**config.mk**
```make
export PLATFORM = asap7
export DESIGN_NAME = uart_mult_byte_tx
export DESIGN_NICKNAME = d
export VERILOG_FILES = /design/src/rtl/uart_pkg.sv /design/src/rtl/uart_byte_tx.sv /design/src/rtl/uart_mult_byte_tx.sv
export SDC_FILE = /design/constraint.sdc
export NUM_CORES = 1
export LEC_CHECK = 0
export BUFFER_PORTS_ARGS = -buffer_cell BUFx2_ASAP7_75t_R
export CAP_MARGIN = 20
export CORE_MARGIN = 1
export CORE_UTILIZATION = 45
export CORNER = BC
export CTS_BUF_LIST = BUFx4_ASAP7_75t_R BUFx8_ASAP7_75t_R
export DETAILED_ROUTE_END_ITERATION = 10
export GPL_TIMING_DRIVEN = 0
export HOLD_SLACK_MARGIN = 5.0
export PLACE_DENSITY = 0.71
export SYNTH_ARGS = -nofsm -noshare
export SYNTH_HDL_FRONTEND = slang
export SYNTH_HIERARCHICAL = 1
export SYNTH_MINIMUM_KEEP_SIZE = 0
export SYNTH_SLANG_ARGS = --single-unit
```
**constraint.sdc**
```tcl
# times in ps, capacitances in fF
create_clock -name sys_clk -period 929 [get_ports sys_clk]
set_clock_uncertainty 15 [all_clocks]
set_input_delay 139.35 -clock sys_clk [delete_from_list [all_inputs] [get_ports sys_clk]]
set_output_delay 139.35 -clock sys_clk [all_outputs]
set_load 2 [all_outputs]
```
**src/rtl/uart_pkg.sv**
```systemverilog
// rtl/uart_pkg.sv - shared constants, FSM encoding and baud helper for the multi-byte UART pair
package uart_pkg;

    localparam logic [7:0] PKT_HDR   = 8'h5A;
    localparam int         PKT_LEN   = 8;
    localparam int         DATA_BITS = 8;

    typedef logic [2:0] pkt_state_t;

    localparam pkt_state_t ST_IDLE = 3'd0;
    localparam pkt_state_t ST_LOAD = 3'd1;
    localparam pkt_state_t ST_SEND = 3'd2;
    localparam pkt_state_t ST_WAIT = 3'd3;
    localparam pkt_state_t ST_DONE = 3'd4;

    // Clock cycles per bit, integer-truncated.
    function automatic int calc_bps_cnt(input int clk_freq, input int baud);
        return clk_freq / baud;
    endfunction

endpackage

```
**src/rtl/uart_byte_tx.sv**
```systemverilog
// rtl/uart_byte_tx.sv - single byte UART serializer with start, 8 data bits LSB first and stop bits
module uart_byte_tx
    import uart_pkg::*;
#(
    parameter int BPS_CNT   = 434,
    parameter int STOP_BITS = 1
) (
    input  logic       sys_clk,
    input  logic       sys_rst,
    input  logic       tx_start,
    input  logic [7:0] tx_data,
    output logic       tx_done,
    output logic       txd
);

    localparam int CNT_W    = (BPS_CNT > 1) ? $clog2(BPS_CNT) : 1;
    // Bit slot 0 is the start bit, 1..8 data, the rest stop bits.
    localparam int LAST_BIT = DATA_BITS + STOP_BITS;

    logic             busy;
    logic [CNT_W-1:0] baud_cnt;
    logic [3:0]       bit_cnt;
    logic [7:0]       shift;
    logic             bit_end;

    assign bit_end = (baud_cnt == CNT_W'(BPS_CNT - 1));

    // Done is high during the final cycle of the last stop bit so the packet
    // FSM can issue the next byte with only two idle-high cycles in between.
    assign tx_done = busy && bit_end && (bit_cnt == 4'(LAST_BIT));

    // Baud counter, bit counter, shift register and registered line output.
    always_ff @(posedge sys_clk or posedge sys_rst) begin
        if (sys_rst) begin
            busy     <= 1'b0;
            baud_cnt <= '0;
            bit_cnt  <= '0;
            shift    <= '0;
            txd      <= 1'b1;
        end else if (!busy) begin
            baud_cnt <= '0;
            bit_cnt  <= '0;
            if (tx_start) begin
                busy  <= 1'b1;
                shift <= tx_data;
                txd   <= 1'b0;
            end
        end else if (bit_end) begin
            baud_cnt <= '0;
            if (bit_cnt == 4'(LAST_BIT)) begin
                busy    <= 1'b0;
                bit_cnt <= '0;
                txd     <= 1'b1;
            end else begin
                bit_cnt <= bit_cnt + 4'd1;
                if (bit_cnt < 4'(DATA_BITS)) begin
                    txd   <= shift[0];
                    shift <= {1'b0, shift[7:1]};
                end else begin
                    txd <= 1'b1;
                end
            end
        end else begin
            baud_cnt <= baud_cnt + CNT_W'(1);
        end
    end

endmodule

```
**src/rtl/uart_mult_byte_tx.sv**
```systemverilog
// rtl/uart_mult_byte_tx.sv - 8-byte packet transmitter: header, payload A..D, additive checksum
module uart_mult_byte_tx
    import uart_pkg::*;
#(
    parameter int CLK_FREQ  = 50_000_000,
    parameter int UART_BPS  = 115200,
    parameter int STOP_BITS = 1
) (
    input  logic        sys_clk,
    input  logic        sys_rst,
    input  logic        send_req,
    input  logic [7:0]  dataA,
    input  logic [15:0] dataB,
    input  logic [15:0] dataC,
    input  logic [7:0]  dataD,
    output logic        send_ack,
    output logic        tx_busy,
    output logic        pack_done,
    output logic [2:0]  byte_idx,
    output logic        uart_txd
);

    localparam int BPS_CNT = calc_bps_cnt(CLK_FREQ, UART_BPS);

    pkt_state_t  state;
    logic [7:0]  lat_a;
    logic [15:0] lat_b;
    logic [15:0] lat_c;
    logic [7:0]  lat_d;
    logic [7:0]  checksum;
    logic [7:0]  cur_byte;
    logic        tx_start;
    logic [7:0]  tx_data;
    logic        tx_done;

    assign checksum = lat_a + lat_b[15:8] + lat_b[7:0] + lat_c[15:8] + lat_c[7:0] + lat_d;

    // Byte multiplexer: picks the packet byte addressed by byte_idx.
    always_comb begin
        cur_byte = PKT_HDR;
        case (byte_idx)
            3'd0: cur_byte = PKT_HDR;
            3'd1: cur_byte = lat_a;
            3'd2: cur_byte = lat_b[15:8];
            3'd3: cur_byte = lat_b[7:0];
            3'd4: cur_byte = lat_c[15:8];
            3'd5: cur_byte = lat_c[7:0];
            3'd6: cur_byte = lat_d;
            3'd7: cur_byte = checksum;
        endcase
    end

    // Packet FSM with payload latch and handshake pulses.
    always_ff @(posedge sys_clk or posedge sys_rst) begin
        if (sys_rst) begin
            state     <= ST_IDLE;
            byte_idx  <= '0;
            lat_a     <= '0;
            lat_b     <= '0;
            lat_c     <= '0;
            lat_d     <= '0;
            send_ack  <= 1'b0;
            tx_busy   <= 1'b0;
            pack_done <= 1'b0;
            tx_start  <= 1'b0;
            tx_data   <= '0;
        end else begin
            send_ack  <= 1'b0;
            pack_done <= 1'b0;
            tx_start  <= 1'b0;
            case (state)
                ST_IDLE: begin
                    if (send_req) begin
                        lat_a    <= dataA;
                        lat_b    <= dataB;
                        lat_c    <= dataC;
                        lat_d    <= dataD;
                        send_ack <= 1'b1;
                        tx_busy  <= 1'b1;
                        state    <= ST_LOAD;
                    end
                end
                ST_LOAD: begin
                    tx_start <= 1'b1;
                    tx_data  <= cur_byte;
                    state    <= ST_WAIT;
                end
                ST_WAIT: begin
                    if (tx_done) begin
                        if (byte_idx == 3'(PKT_LEN - 1)) begin
                            state <= ST_DONE;
                        end else begin
                            byte_idx <= byte_idx + 3'd1;
                            state    <= ST_LOAD;
                        end
                    end
                end
                ST_DONE: begin
                    pack_done <= 1'b1;
                    tx_busy   <= 1'b0;
                    byte_idx  <= '0;
                    state     <= ST_IDLE;
                end
                default: state <= ST_IDLE;
            endcase
        end
    end

    uart_byte_tx #(
        .BPS_CNT   (BPS_CNT),
        .STOP_BITS (STOP_BITS)
    ) u_byte_tx (
        .sys_clk  (sys_clk),
        .sys_rst  (sys_rst),
        .tx_start (tx_start),
        .tx_data  (tx_data),
        .tx_done  (tx_done),
        .txd      (uart_txd)
    );

endmodule
```
* Yosys cells after proc, flatten, opt, wreduce, memory -nomap -nowiden
Index checks and enable logic that the tools add are counted.
** Operators by class
- Equality and inequality tests :: 18
- Order comparisons :: 1
- Reductions and logical operators :: 13
- Add/subtract/negate cells :: 8
- Muxes and demuxes :: 33
** Operators by type and width (number)
- case mux 8 bit (8 select lines) :: 1
- adder 8 bit :: 5
- two-way mux 8 bit :: 5
- two-way mux 9 bit :: 2
- equality test 3 bit, second input constant :: 5
- two-way mux 3 bit :: 5
- two-way mux 1 bit :: 14
- two-way mux 4 bit :: 3
- inequality test 2 bit, second input constant :: 6
- adder 9 x 1 -> 9 bit, second input constant :: 1
- equality test 3 x 2 -> 1 bit, second input constant :: 3
- equality test 9 bit, second input constant :: 1
- case mux 3 bit (3 select lines) :: 1
- AND reduction 2 bit :: 4
- equality test 3 x 1 -> 1 bit, second input constant :: 2
- logical NOT 3 bit :: 2
- case mux 3 bit (2 select lines) :: 1
- nonzero test 2 bit :: 3
- adder 4 x 1 -> 4 bit, second input constant :: 1
- equality test 4 bit, second input constant :: 1
- less-than comparator 4 bit, second input constant :: 1
- AND reduction 4 bit :: 1
- adder 3 x 1 -> 3 bit, second input constant :: 1
- AND reduction 3 bit :: 1
- 2 further kinds :: 3
** Word-level totals
- Register bits after elaboration :: 89
- Input port bits :: 51
- Word-level logic and storage cells :: 89
- Output and inout port bits :: 7

* Depth between registers and ports, before layout
Gate-level depths: netlist (run 1).
- Depth after elaboration :: 6
- Mapped depth :: 14
- Depth with buffers taken out :: 14

* By module
The synthesis (run 1) kept the hierarchy.
** By module, submodules not included
- uart_mult_byte_tx :: instances 1, seq. area each 25.019 µm², cells an instance 421, area each 61.017 µm²
- uart_byte_tx :: instances 1, seq. area each 8.719 µm², cells an instance 127, area each 18.837 µm²

* Worst setup path after synthesis (run 1)
OpenSTA, ideal clock, no wires.
- Path kind :: register to register
- Start point :: register lat_b[4]
- End point :: register tx_data[5]
- Data arrival time :: 419.3 ps
- Period minus slack after synthesis :: 449.4 ps
- Setup time :: 15.0 ps
- Required time :: 899.0 ps
- Setup slack :: 479.6 ps
- Buffers on the path :: 0
- Stages on the path, launching flop included :: 15
- Cells stage by stage :: DFFASRHQNx1 INVx1 FAx1 FAx1 FAx1 AO221x1 OR3x1 AND2x2 FAx1 INVx1 OR3x1 OA21x2 OA211x2 AND4x1 AOI21x1
** Between the ends
- Cells in the longest elaborated chain, start to end :: 5
** RTL lines
- start: declaration :: RTL line uart_mult_byte_tx.sv:27 : logic [15:0] lat_b;
- start signal: assignment :: RTL line uart_mult_byte_tx.sv:75 : lat_b <= dataB;
- adder 8 bit (4 in series) :: RTL line uart_mult_byte_tx.sv:36 : assign checksum = lat_a + lat_b[15:8] + lat_b[7:0] + lat_c[15:8] + lat_c[7:0] + lat_d;
- case mux 8 bit (8 select lines) :: RTL line uart_mult_byte_tx.sv:41 : case (byte_idx)
- end signal: assignment :: RTL line uart_mult_byte_tx.sv:85 : tx_data <= cur_byte;
- end: declaration :: RTL line uart_mult_byte_tx.sv:33 : logic [7:0] tx_data;
Every way passes these cells.
A chain may end at the register's enable or synchronous reset.

* Worst setup path in the final report (run 1)
Same ends and word-level chain as after synthesis.

==> results of run 1 <==
[critical path: cells and delay by family, from the launching register on]
family,cells,cell delay (ps)
and+or+nand+nor,4,88
DFF,1,48
buffers and inverters,2,26
AOI/OAI and AO/OA,4,76
adders and majority gates,4,216
[kinds of logic after synthesis]
kind of cell	synth area share [%]
other	0.110
AND/OR/NAND/NOR	19.4
XOR/XNOR	4.29
flip-flops	42.2
AO/OA/AOI/OAI	19.6
adder cells (fa/ha/maj)	6.81
buffers and inverters	7.56
[cell usage after synthesis (2+ instances only)]
| library cell | count | area (µm²) |
|---|---|---|
| DFFASRHQNx1 | 89 | 33.7 |
| INVx1 | 65 | 2.84 |
| OA21x2 | 65 | 6.63 |
| NAND2x1 | 46 | 4.02 |
| OR2x2 | 33 | 2.89 |
| OR3x1 | 32 | 2.80 |
| FAx1 | 26 | 5.31 |
| BUFx2 | 19 | 1.39 |
| AND2x2 | 17 | 1.49 |
| AOI21x1 | 17 | 1.98 |
| AND3x1 | 16 | 1.40 |
| AO21x1 | 14 | 1.22 |
| XNOR2x2 | 14 | 2.25 |
| OA211x2 | 13 | 1.52 |
| OAI21x1 | 13 | 1.52 |
| OA22x2 | 7 | 1.02 |
| NOR2x1 | 6 | 0.525 |
| BUFx6f | 5 | 0.729 |
| AND4x1 | 4 | 0.408 |
| OR4x1 | 4 | 0.408 |
| AND5x1 | 3 | 0.350 |
| BUFx3 | 3 | 0.262 |
| INVx2 | 3 | 0.175 |
| XNOR2x1 | 3 | 0.525 |
| XOR2x2 | 3 | 0.481 |
| AO221x1 | 2 | 0.292 |
| NAND3x1 | 2 | 0.321 |
| OAI22x1 | 2 | 0.292 |
| OR5x1 | 2 | 0.233 |
| TIEHIx1 | 2 | 0.0875 |
[how the worst max path moves through the flow]
stage	start	endpoint	cells past startpoint	slack, ps
after floorplan	lat_b[4]$_DFFE_PP0P_	tx_data[5]$_DFFE_PP0P_	14	480
after global placement	lat_b[4]$_DFFE_PP0P_	tx_data[5]$_DFFE_PP0P_	14	450
after detailed placement	lat_b[4]$_DFFE_PP0P_	tx_data[5]$_DFFE_PP0P_	14	450
after CTS	lat_b[4]$_DFFE_PP0P_	tx_data[5]$_DFFE_PP0P_	14	445
after global routing	lat_b[4]$_DFFE_PP0P_	tx_data[5]$_DFFE_PP0P_	14	426
final	lat_b[4]$_DFFE_PP0P_	tx_data[5]$_DFFE_PP0P_	14	444
[sequential cells by signal, indices dropped and copies added (netlist names)]
signal,count
u_byte_tx/busy,1
u_byte_tx/baud_cnt,9
tx_data,8
pack_done,1
u_byte_tx/txd,1
lat_b,16
lat_c,16
lat_a,8
tx_busy,1
lat_d,8
state,3
u_byte_tx/shift,8
u_byte_tx/bit_cnt,4
send_ack,1
tx_start,1
byte_idx,3
[layer usage]
layer | vias up | routed length [µm] | global-route usage (%)
M1 | 1978 | - | -
M2 | 3124 | 583 | 19.4
M3 | 270 | 822 | 18.1
M4 | 51 | 124 | 2.22
M5 | 2 | 56 | 2.78
M6 | 0 | 4 | 0
M7 | - | 0 | 0
[through the flow]
| stage | cell area [µm²] | util [%] | std cells |
|---|---|---|---|
| 2_1_floorplan | 83.7 | - | 635 |
| 3_3_place_gp | 90.7 | 51.6 | 790 |
| 5_1_grt | 92.7 | 52.8 | 807 |
| 3_5_place_dp | 91.0 | 51.8 | 791 |
| 6_report | 92.7 | 52.8 | 807 |
| 4_1_cts | 92.7 | 52.8 | 807 |
[cell type report]
type | count | share of cell area [%]
multi-input cells | 358 | 43.1
tie cells | 89 | 4.20
plain buffers | 29 | 3.07
clock inverters | 5 | 0.487
inverters | 70 | 3.46
flip-flops and latches | 89 | 36.4
clock buffers | 11 | 1.37
repair buffers | 58 | 4.83
well taps | 98 | 3.08
[placed cells by master (no fill, tap or decap), types with 5 or more instances in the layout]
cell	count
AND2x2	17
AND3x1	16
AO21x1	14
AOI21x1	17
BUFx2	76
BUFx4	9
BUFx6f	5
DFFASRHQNx1	89
FAx1	26
INVx1	64
NAND2x1	46
NOR2x1	6
OA211x2	13
OA21x2	65
OA22x2	7
OAI21x1	13
OR2x2	33
OR3x1	32
TIEHIx1	89
XNOR2x2	14
[report_power, final]
part	internal (W)	total (W)	switching, W
registers	0.000171	0.000206	0.0000341
logic	0.000302	0.000571	0.000268
clock network	0.0000366	0.0000897	0.0000531
total	0.000510	0.000866	0.000356
==> results.json, run 1 <==
{
  "cp-end-kind": "flop",
  "cts_root_buf": "BUFx4",
  "yosysSeqAreaShare_pct": 42.2,
  "seqCellArea_um2": 33.7,
  "dp_hpwl_um": 1240,
  "fillers": 947,
  "die-area_um2": 235,
  "ys_types": 48,
  "p_per_area_nw_per_um2": 9340,
  "postCtsSetupBuffers": 0,
  "clk_pin_slew_ps": 21,
  "start_kind": "flop",
  "area_growth_pct": 16.1,
  "gr-total-overflow": 0,
  "r2r-end": "tx_data[5]$_DFFE_PP0P_",
  "fin_setup_tns_ps": 0,
  "port_buffers": 57,
  "crit_fanout": 3,
  "syn_area_um2": 79.9,
  "r2r_start": "lat_b[4]$_DFFE_PP0P_",
  "fin_hold_ws_ps": 23.7,
  "reg2reg_depth": 14,
  "place_ws_ps": 450,
  "vias": 5425,
  "setup_viol": 0,
  "hold_path_depth": 1,
  "syn_inst": 548,
  "cts_tree": "built",
  "rsz0062_at_grt": "no",
  "die_x_um": 15.3,
  "cts_inserted_buffers": 9,
  "hold_viol": 0,
  "hold_path_class": "reg -> reg",
  "tightest_slew_ps": 141,
  "grt_pass1_vias": 5238,
  "start_util_pct": 45.4,
  "crit_type": "reg -> reg",
  "htree_levels": 3,
  "cp_cell_sequence": "INVx1 > FAx1 > FAx1 > FAx1 > AO221x1 > OR3x1 > AND2x2 > FAx1 > INVx1 > OR3x1 > OA21x2 > OA211x2 > AND4x1 > AOI21x1",
  "drv_slew": 0,
  "fin_nets": 781,
  "drt_iter0_drc": 164,
  "holdBufCountCts": 0,
  "routed_wl_um": 1590,
  "max_freq_mhz": 2060,
  "wl_per_cell_um": 1.97,
  "drive_gt1_share_pct": 38.1,
  "ys_ff_latch": 89,
  "first_pass_iters": 4,
  "grt_first_pass_wirelength_um": 2560,
  "ant_nets": 0,
  "regToRegSetupSlack_ps": 444,
  "vdd_drop_max_mv": 2.91,
  "maxCapViolations": 0,
  "fin_crit_sh_pct": 52.2,
  "clock_sinks": 89,
  "coreArea_um2": 176,
  "worst_hold_path.endpoint": "u_byte_tx/shift[7]$_DFFE_PP0P_",
  "worst_hold_startpoint": "u_byte_tx/shift[7]$_DFFE_PP0P_",
  "required_ps": 949,
  "clk_latency_ps": 50,
  "total_power_w": 0.000866,
  "ioPinCount": 58,
  "slew-limit-headroom_pct": 55.8,
  "worst_path_most_repeated_cell": "FAx1",
  "ys_warn_count": 33,
  "num_antenna_cells": 0,
  "status": "completed",
  "vias_per_cell": 6.72,
  "post_cts_resized": 0,
  "grt_max_degree": 38,
  "gp_congestion": 0.594,
  "layout_setup_ws_ps": 444,
  "p_leak_nw": 51.8,
  "synth_ff_type": "DFFASRHQNx1",
  "slowest_delay_ps": 78,
  "drc": 0,
  "avgSynthCellArea_um2": 0.146,
  "slowest_stage": "FAx1",
  "cts_max_path_buffers": 2,
  "multi_input_area_um2": 40.0,
  "synthArstFlopShare_pct": 100,
  "period_needed_ps": 485,
  "row_count": 49,
  "crit_arrival_ps": 505,
  "die_h_um": 15.3,
  "grt_usage_pct": 8.70
}
Power figures use the tool's default switching activity.
==> run 2: changes to the inputs <==
--- a/config.mk
+++ b/config.mk
@@ -14,7 +14,7 @@
 export DETAILED_ROUTE_END_ITERATION = 10
 export GPL_TIMING_DRIVEN = 0
 export HOLD_SLACK_MARGIN = 5.0
-export PLACE_DENSITY = 0.71
+export PLACE_DENSITY = 0.74
 export SYNTH_ARGS = -nofsm -noshare
 export SYNTH_HDL_FRONTEND = slang
 export SYNTH_HIERARCHICAL = 1
==> constraint.sdc (replaced) <==
# times in ps, capacitances in fF
create_clock -name sys_clk -period 395 [get_ports sys_clk]
set_clock_uncertainty 15 [all_clocks]
set_input_delay 59.25 -clock sys_clk [delete_from_list [all_inputs] [get_ports sys_clk]]
set_output_delay 59.25 -clock sys_clk [all_outputs]
set_load 2 [all_outputs]
==> results.json, run 2 (synthesis results as in run 1) <==
{
  "coreArea_um2": 176,
  "rsz0062_at_grt": "yes",
  "grt_first_pass_wirelength_um": 2620,
  "hold_path_class": "in -> async",
  "clk_pin_slew_ps": 22,
  "drive_gt1_share_pct": 42.4,
  "regToRegSetupSlack_ps": -37,
  "layout_commonest_cell": "BUFx2",
  "dp_hpwl_um": 1250,
  "p_per_area_nw_per_um2": 22500,
  "status": "complete, but fails checks",
  "clk_latency_ps": 50,
  "routed_wl_um": 1640,
  "port_buffers": 57,
  "ant_nets": 0,
  "drv_slew": 0,
  "fin_crit_sh_pct": 109,
  "drc": 0,
  "grt_pass1_vias": 5321,
  "worst_path_most_repeated_cell": "FAx1",
  "final_util_pct": 54.9,
  "vias": 5607,
  "cts_root_buf": "BUFx4",
  "vdd_drop_max_mv": 8.67,
  "reg2reg_depth": 14,
  "ioPinCount": 58,
  "maxCapViolations": 0,
  "cts_tree": "built",
  "stdcell_count": 852,
  "layout_common_cells": "100 x BUFx2, 89 x DFFASRHQNx1, 89 x TIEHIx1, 65 x OA21x2, 59 x INVx1",
  "layout_setup_ws_ps": -36.5,
  "start_util_pct": 45.4,
  "crit_fanout": 2,
  "cts_max_path_buffers": 2,
  "violations": "negative setup slack",
  "required_ps": 415,
  "r2r-end": "tx_data[5]$_DFFE_PP0P_",
  "crit_arrival_ps": 451,
  "vias_per_cell": 6.58,
  "row_count": 49,
  "die-area_um2": 235,
  "fin_nets": 826,
  "cts_inserted_buffers": 9,
  "gr-total-overflow": 0,
  "area_growth_pct": 20.7,
  "fillers": 872,
  "period_needed_ps": 432,
  "gp_congestion": 0.599,
  "clock_sinks": 89,
  "path_delay_family": "adder cells",
  "first_pass_iters": 3,
  "htree_levels": 3,
  "slowest_delay_ps": 58,
  "grt_max_degree": 35,
  "reg_top3": "lat_b: 16 flops, lat_c: 16 flops, u_byte_tx/baud_cnt: 9 flops",
  "crit_type": "reg -> reg",
  "grt_usage_pct": 8.90,
  "tightest_slew_ps": 144,
  "cp_cell_sequence": "INVx2 > FAx1 > FAx1 > FAx1 > AO221x1 > OR3x1 > AND2x2 > FAx1 > INVx1 > OR3x1 > OA21x2 > OA211x2 > AND4x1 > AOI21x1",
  "max_freq_mhz": 2320,
  "dp.cells": 791,
  "die_x_um": 15.3,
  "num_antenna_cells": 0,
  "slowest_stage": "FAx1",
  "start_kind": "flop",
  "drt_iter0_drc": 140,
  "r2r_start": "lat_a[4]$_DFFE_PP0P_",
  "hold_viol": 0,
  "wl_per_cell_um": 1.93,
  "critical_path_buf_inv_count": 2,
  "p_leak_nw": 54.3,
  "slew-limit-headroom_pct": 54.9,
  "cp-end-kind": "flop",
  "die_h_um": 15.3,
  "setup_viol": 2
}
## run 2: cell count changes in the layout (fill, tap and decap cells not counted)
cell | previous run | this run
BUFx2 | 76 | 100
INVx4 | 2 | 1
INVx1 | 64 | 59
INVx2 | 4 | 9
BUFx3 | 3 | 24
INVx5 | 3 | 4
## run 2: where the power goes
group          internal, W  switching, W  leakage, nW
sequential        0.000403     0.0000777         10.6
combinational     0.000816      0.000663         42.4
clock            0.0000865      0.000125         1.35
## run 2: repair_timing
item | 4_1_cts | 5_1_grt
pin swaps | 13 | 3
gates resized for setup | 4 | 1
hold endpoints to repair | 8 | 16
gates cloned | 0 | 0
setup buffers | 20 | 1
hold buffers | 8 | 16
setup endpoints to repair | 2 | 2
## run 2: how the worst max path moves through the flow
stage / from / to / slack [ps] / cells after the start
floorplan: lat_c[2]$_DFFE_PP0P_ / tx_data[5]$_DFFE_PP0P_ / -35 / 14
global placement: lat_c[4]$_DFFE_PP0P_ / tx_data[5]$_DFFE_PP0P_ / -65 / 14
detailed placement: lat_c[4]$_DFFE_PP0P_ / tx_data[5]$_DFFE_PP0P_ / -66 / 14
CTS: lat_c[2]$_DFFE_PP0P_ / tx_data[5]$_DFFE_PP0P_ / -35 / 14
global route: lat_a[4]$_DFFE_PP0P_ / tx_data[5]$_DFFE_PP0P_ / -51 / 14
finish: lat_a[4]$_DFFE_PP0P_ / tx_data[5]$_DFFE_PP0P_ / -37 / 14
## run 2: metrics by stage
step | hold WS (ps) | total power [W] | worst slack [ps] | area, µm² | setup TNS, ps
after CTS | 5.03 | 0.00216 | -34.6 | 95.1 | -42.4
after detailed placement | 23.5 | 0.00183 | -66.4 | 91.0 | -106
final | 13.6 | 0.00217 | -36.5 | 96.4 | -45.1
after global routing | 13.6 | 0.00224 | -51.4 | 96.4 | -74.2
after floorplan | 22.2 | 0.00173 | -35.4 | 83.7 | -45.8
after global placement | 23.4 | 0.00182 | -65.4 | 90.7 | -103
## run 2: routing by layer
metal  GRT usage [%]  wire (µm)  vias to the layer above
M6                 0          0                        0
M5              3.17         72                        0
M1                 -          -                     2068
M2              19.8        566                     3136
M7                 0          0                        -
M4              2.33        157                       58
M3              18.3        846                      345
## run 2: cell type report
| type | count | area (µm²) | share of cell area (%) |
|---|---|---|---|
| Multi-Input combinational cell | 358 | 40.0 | 41.5 |
| Sequential cell | 89 | 33.7 | 35.0 |
| Timing Repair Buffer | 103 | 8.06 | 8.36 |
| Tie cell | 89 | 3.89 | 4.04 |
| Inverter | 70 | 3.28 | 3.40 |
| Tap cell | 98 | 2.86 | 2.96 |
| Buffer | 29 | 2.84 | 2.95 |
| Clock buffer | 11 | 1.27 | 1.32 |
| Clock inverter | 5 | 0.467 | 0.484 |
## run 2: worst reg2reg max path: stages, from the launching register on
cell,delay [ps]
DFFASRHQNx1,48
INVx2,11
FAx1,47
FAx1,54
FAx1,58
AO221x1,27
OR3x1,24
AND2x2,18
FAx1,27
INVx1,9
OR3x1,20
OA21x2,13
OA211x2,22
AND4x1,15
AOI21x1,10
==> run 3: changes to the inputs <==
--- a/config.mk
+++ b/config.mk
@@ -7,6 +7,8 @@
 export LEC_CHECK = 0
 export BUFFER_PORTS_ARGS = -buffer_cell BUFx2_ASAP7_75t_R
 export CAP_MARGIN = 20
+export CELL_PAD_IN_SITES_DETAIL_PLACEMENT = 0
+export CELL_PAD_IN_SITES_GLOBAL_PLACEMENT = 1
 export CORE_MARGIN = 1
 export CORE_UTILIZATION = 45
 export CORNER = BC
@@ -14,7 +16,7 @@
 export DETAILED_ROUTE_END_ITERATION = 10
 export GPL_TIMING_DRIVEN = 0
 export HOLD_SLACK_MARGIN = 5.0
-export PLACE_DENSITY = 0.74
+export PLACE_DENSITY = 0.86
 export SYNTH_ARGS = -nofsm -noshare
 export SYNTH_HDL_FRONTEND = slang
 export SYNTH_HIERARCHICAL = 1
==> results.json, run 3 (synthesis results as in run 1) <==
{
  "hold_viol": 0,
  "num_antenna_cells": 0,
  "vias_per_cell": 6.63,
  "rsz0062_at_grt": "yes",
  "vdd_drop_max_mv": 8.95,
  "first_pass_iters": 4,
  "drive_gt1_share_pct": 42.4,
  "dp_hpwl_um": 1270,
  "fillers": 917,
  "vias": 5637,
  "final_area_um2": 96.0,
  "fin_crit_sh_pct": 110,
  "start_util_pct": 45.4,
  "total_power_w": 0.00216,
  "row_count": 49,
  "die_x_um": 15.3,
  "cts_tree": "built",
  "reg_top3": "lat_b: 16 flops, lat_c: 16 flops, u_byte_tx/baud_cnt: 9 flops",
  "area_growth_pct": 20.2,
  "r2r_start": "lat_d[3]$_DFFE_PP0P_",
  "clk_latency_ps": 50,
  "maxCapViolations": 0,
  "htree_levels": 3,
  "gr-total-overflow": 0,
  "start_kind": "flop",
  "clock_sinks": 89,
  "setup_viol": 2,
  "wl_m2_um": 596,
  "grt_pass1_vias": 5357,
  "max_freq_mhz": 2290,
  "layout_commonest_cell": "BUFx2",
  "port_buffers": 57,
  "routed_wl_um": 1660,
  "drv_slew": 0,
  "cp-end-kind": "flop",
  "clk_pin_slew_ps": 21,
  "p_clk_share_pct": 8.6,
  "final_util_pct": 54.6,
  "worst_hold_startpoint": "dataC[2]",
  "die-area_um2": 235,
  "cts_inserted_buffers": 9,
  "routed-wl-m4_um": 126,
  "placed_cell_area_um2": 91.0,
  "crit_arrival_ps": 457,
  "grt_usage_pct": 8.97,
  "p_leak_nw": 54.0,
  "status": "complete, but fails checks",
  "crit_fanout": 3,
  "hold_path_class": "in -> reg",
  "fin_hold_ws_ps": 8.95,
  "gp_congestion": 0.613,
  "cts_max_path_buffers": 2,
  "p_seq_share_pct": 22.3,
  "coreArea_um2": 176,
  "p_per_area_nw_per_um2": 22500,
  "p_int_w": 0.00129,
  "tightest_slew_ps": 142,
  "drc": 0,
  "cts_root_buf": "BUFx4",
  "grt_max_degree": 37,
  "comb_power_share_pct": 69.1,
  "period_needed_ps": 436,
  "ioPinCount": 58,
  "fin_nets": 825,
  "violations": "negative setup slack",
  "place_ws_ps": -66.4,
  "grt_first_pass_wirelength_um": 2620,
  "required_ps": 416,
  "ant_nets": 0,
  "wl_m3_um": 863,
  "crit_type": "reg -> reg",
  "layout_setup_ws_ps": -41.1,
  "wl_per_cell_um": 1.95,
  "sw_frac_of_total_pct": 40.3,
  "layout_common_cells": "99 x BUFx2, 89 x DFFASRHQNx1, 89 x TIEHIx1, 65 x OA21x2, 58 x INVx1",
  "die_h_um": 15.3,
  "switching_power_w": 0.000870,
  "drt_iter0_drc": 109,
  "cp-startpoint": "lat_d[3]$_DFFE_PP0P_",
  "slew-limit-headroom_pct": 55.6
}
-- run 3: power by group through the flow --
stage                     logic, W  registers, W  clock network, W
after floorplan            0.00125      0.000479                 0
after global placement     0.00133      0.000494                 0
after detailed placement   0.00134      0.000493                 0
after CTS                  0.00147      0.000481          0.000187
after global routing       0.00155      0.000486          0.000197
final                      0.00149      0.000481          0.000185
-- run 3: per-layer routing --
layer / part of all wire (%) / vias to the layer above / global-route usage, %
M3: 52 / 324 / 19.1
M4: 7.6 / 54 / 2.21
M2: 36 / 3192 / 19.2
M7: 0 / - / 0
M1: - / 2067 / -
M5: 4.3 / 0 / 3.29
M6: 0 / 0 / 0
-- run 3: cell type report --
class | count | area [µm²] | area share (%)
Multi-Input combinational cell | 358 | 40.0 | 41.6
Sequential cell | 89 | 33.7 | 35.1
Timing Repair Buffer | 102 | 7.99 | 8.32
Tie cell | 89 | 3.89 | 4.05
Inverter | 70 | 3.30 | 3.43
Tap cell | 98 | 2.86 | 2.98
Buffer | 29 | 2.84 | 2.96
Clock buffer | 10 | 1.02 | 1.06
Clock inverter | 5 | 0.394 | 0.410
-- run 3: what timing repair did --
action,4_1_cts,5_1_grt
pin swaps,12,6
endpoints found under the hold margin,7,16
gates resized for setup,4,2
setup endpoints to repair,2,2
setup buffers,18,3
hold buffers,7,16
-- run 3: worst max-delay path, stage by stage (launching register included) --
cell and delay (ps):
DFFASRHQNx1 56, FAx1 43, INVx1 15, FAx1 51, FAx1 43, BUFx3 20, OR2x2 20, MAJx2 24
AND2x2 18, FAx1 27, INVx1 9, OR3x1 20, OA21x2 13, OA211x2 22, AND4x1 15, AOI21x1 9
-- run 3: path summary, 6_finish.rpt --
path / slack (ps) / depth (start not counted) / end
setup / recovery: -41 / 15 / tx_data[5]$_DFFE_PP0P_
hold / removal: 9 / 2 / lat_c[2]$_DFFE_PP0P_
setup reg to reg: -41 / 15 / tx_data[5]$_DFFE_PP0P_
hold reg to reg: 24 / 1 / u_byte_tx/shift[7]$_DFFE_PP0P_
max in group asynchronous: 279 / 2 / u_byte_tx/txd$_DFFE_PP1P_
min in group asynchronous: 13 / 2 / lat_b[8]$_DFFE_PP0P_
-- run 3: stage by stage --
step,instances,TNS [ps]
finish,850,-54.6
detailed placement,791,-107
floorplan,635,-45.8
global route,850,-87.1
CTS,831,-49.4
global placement,790,-107
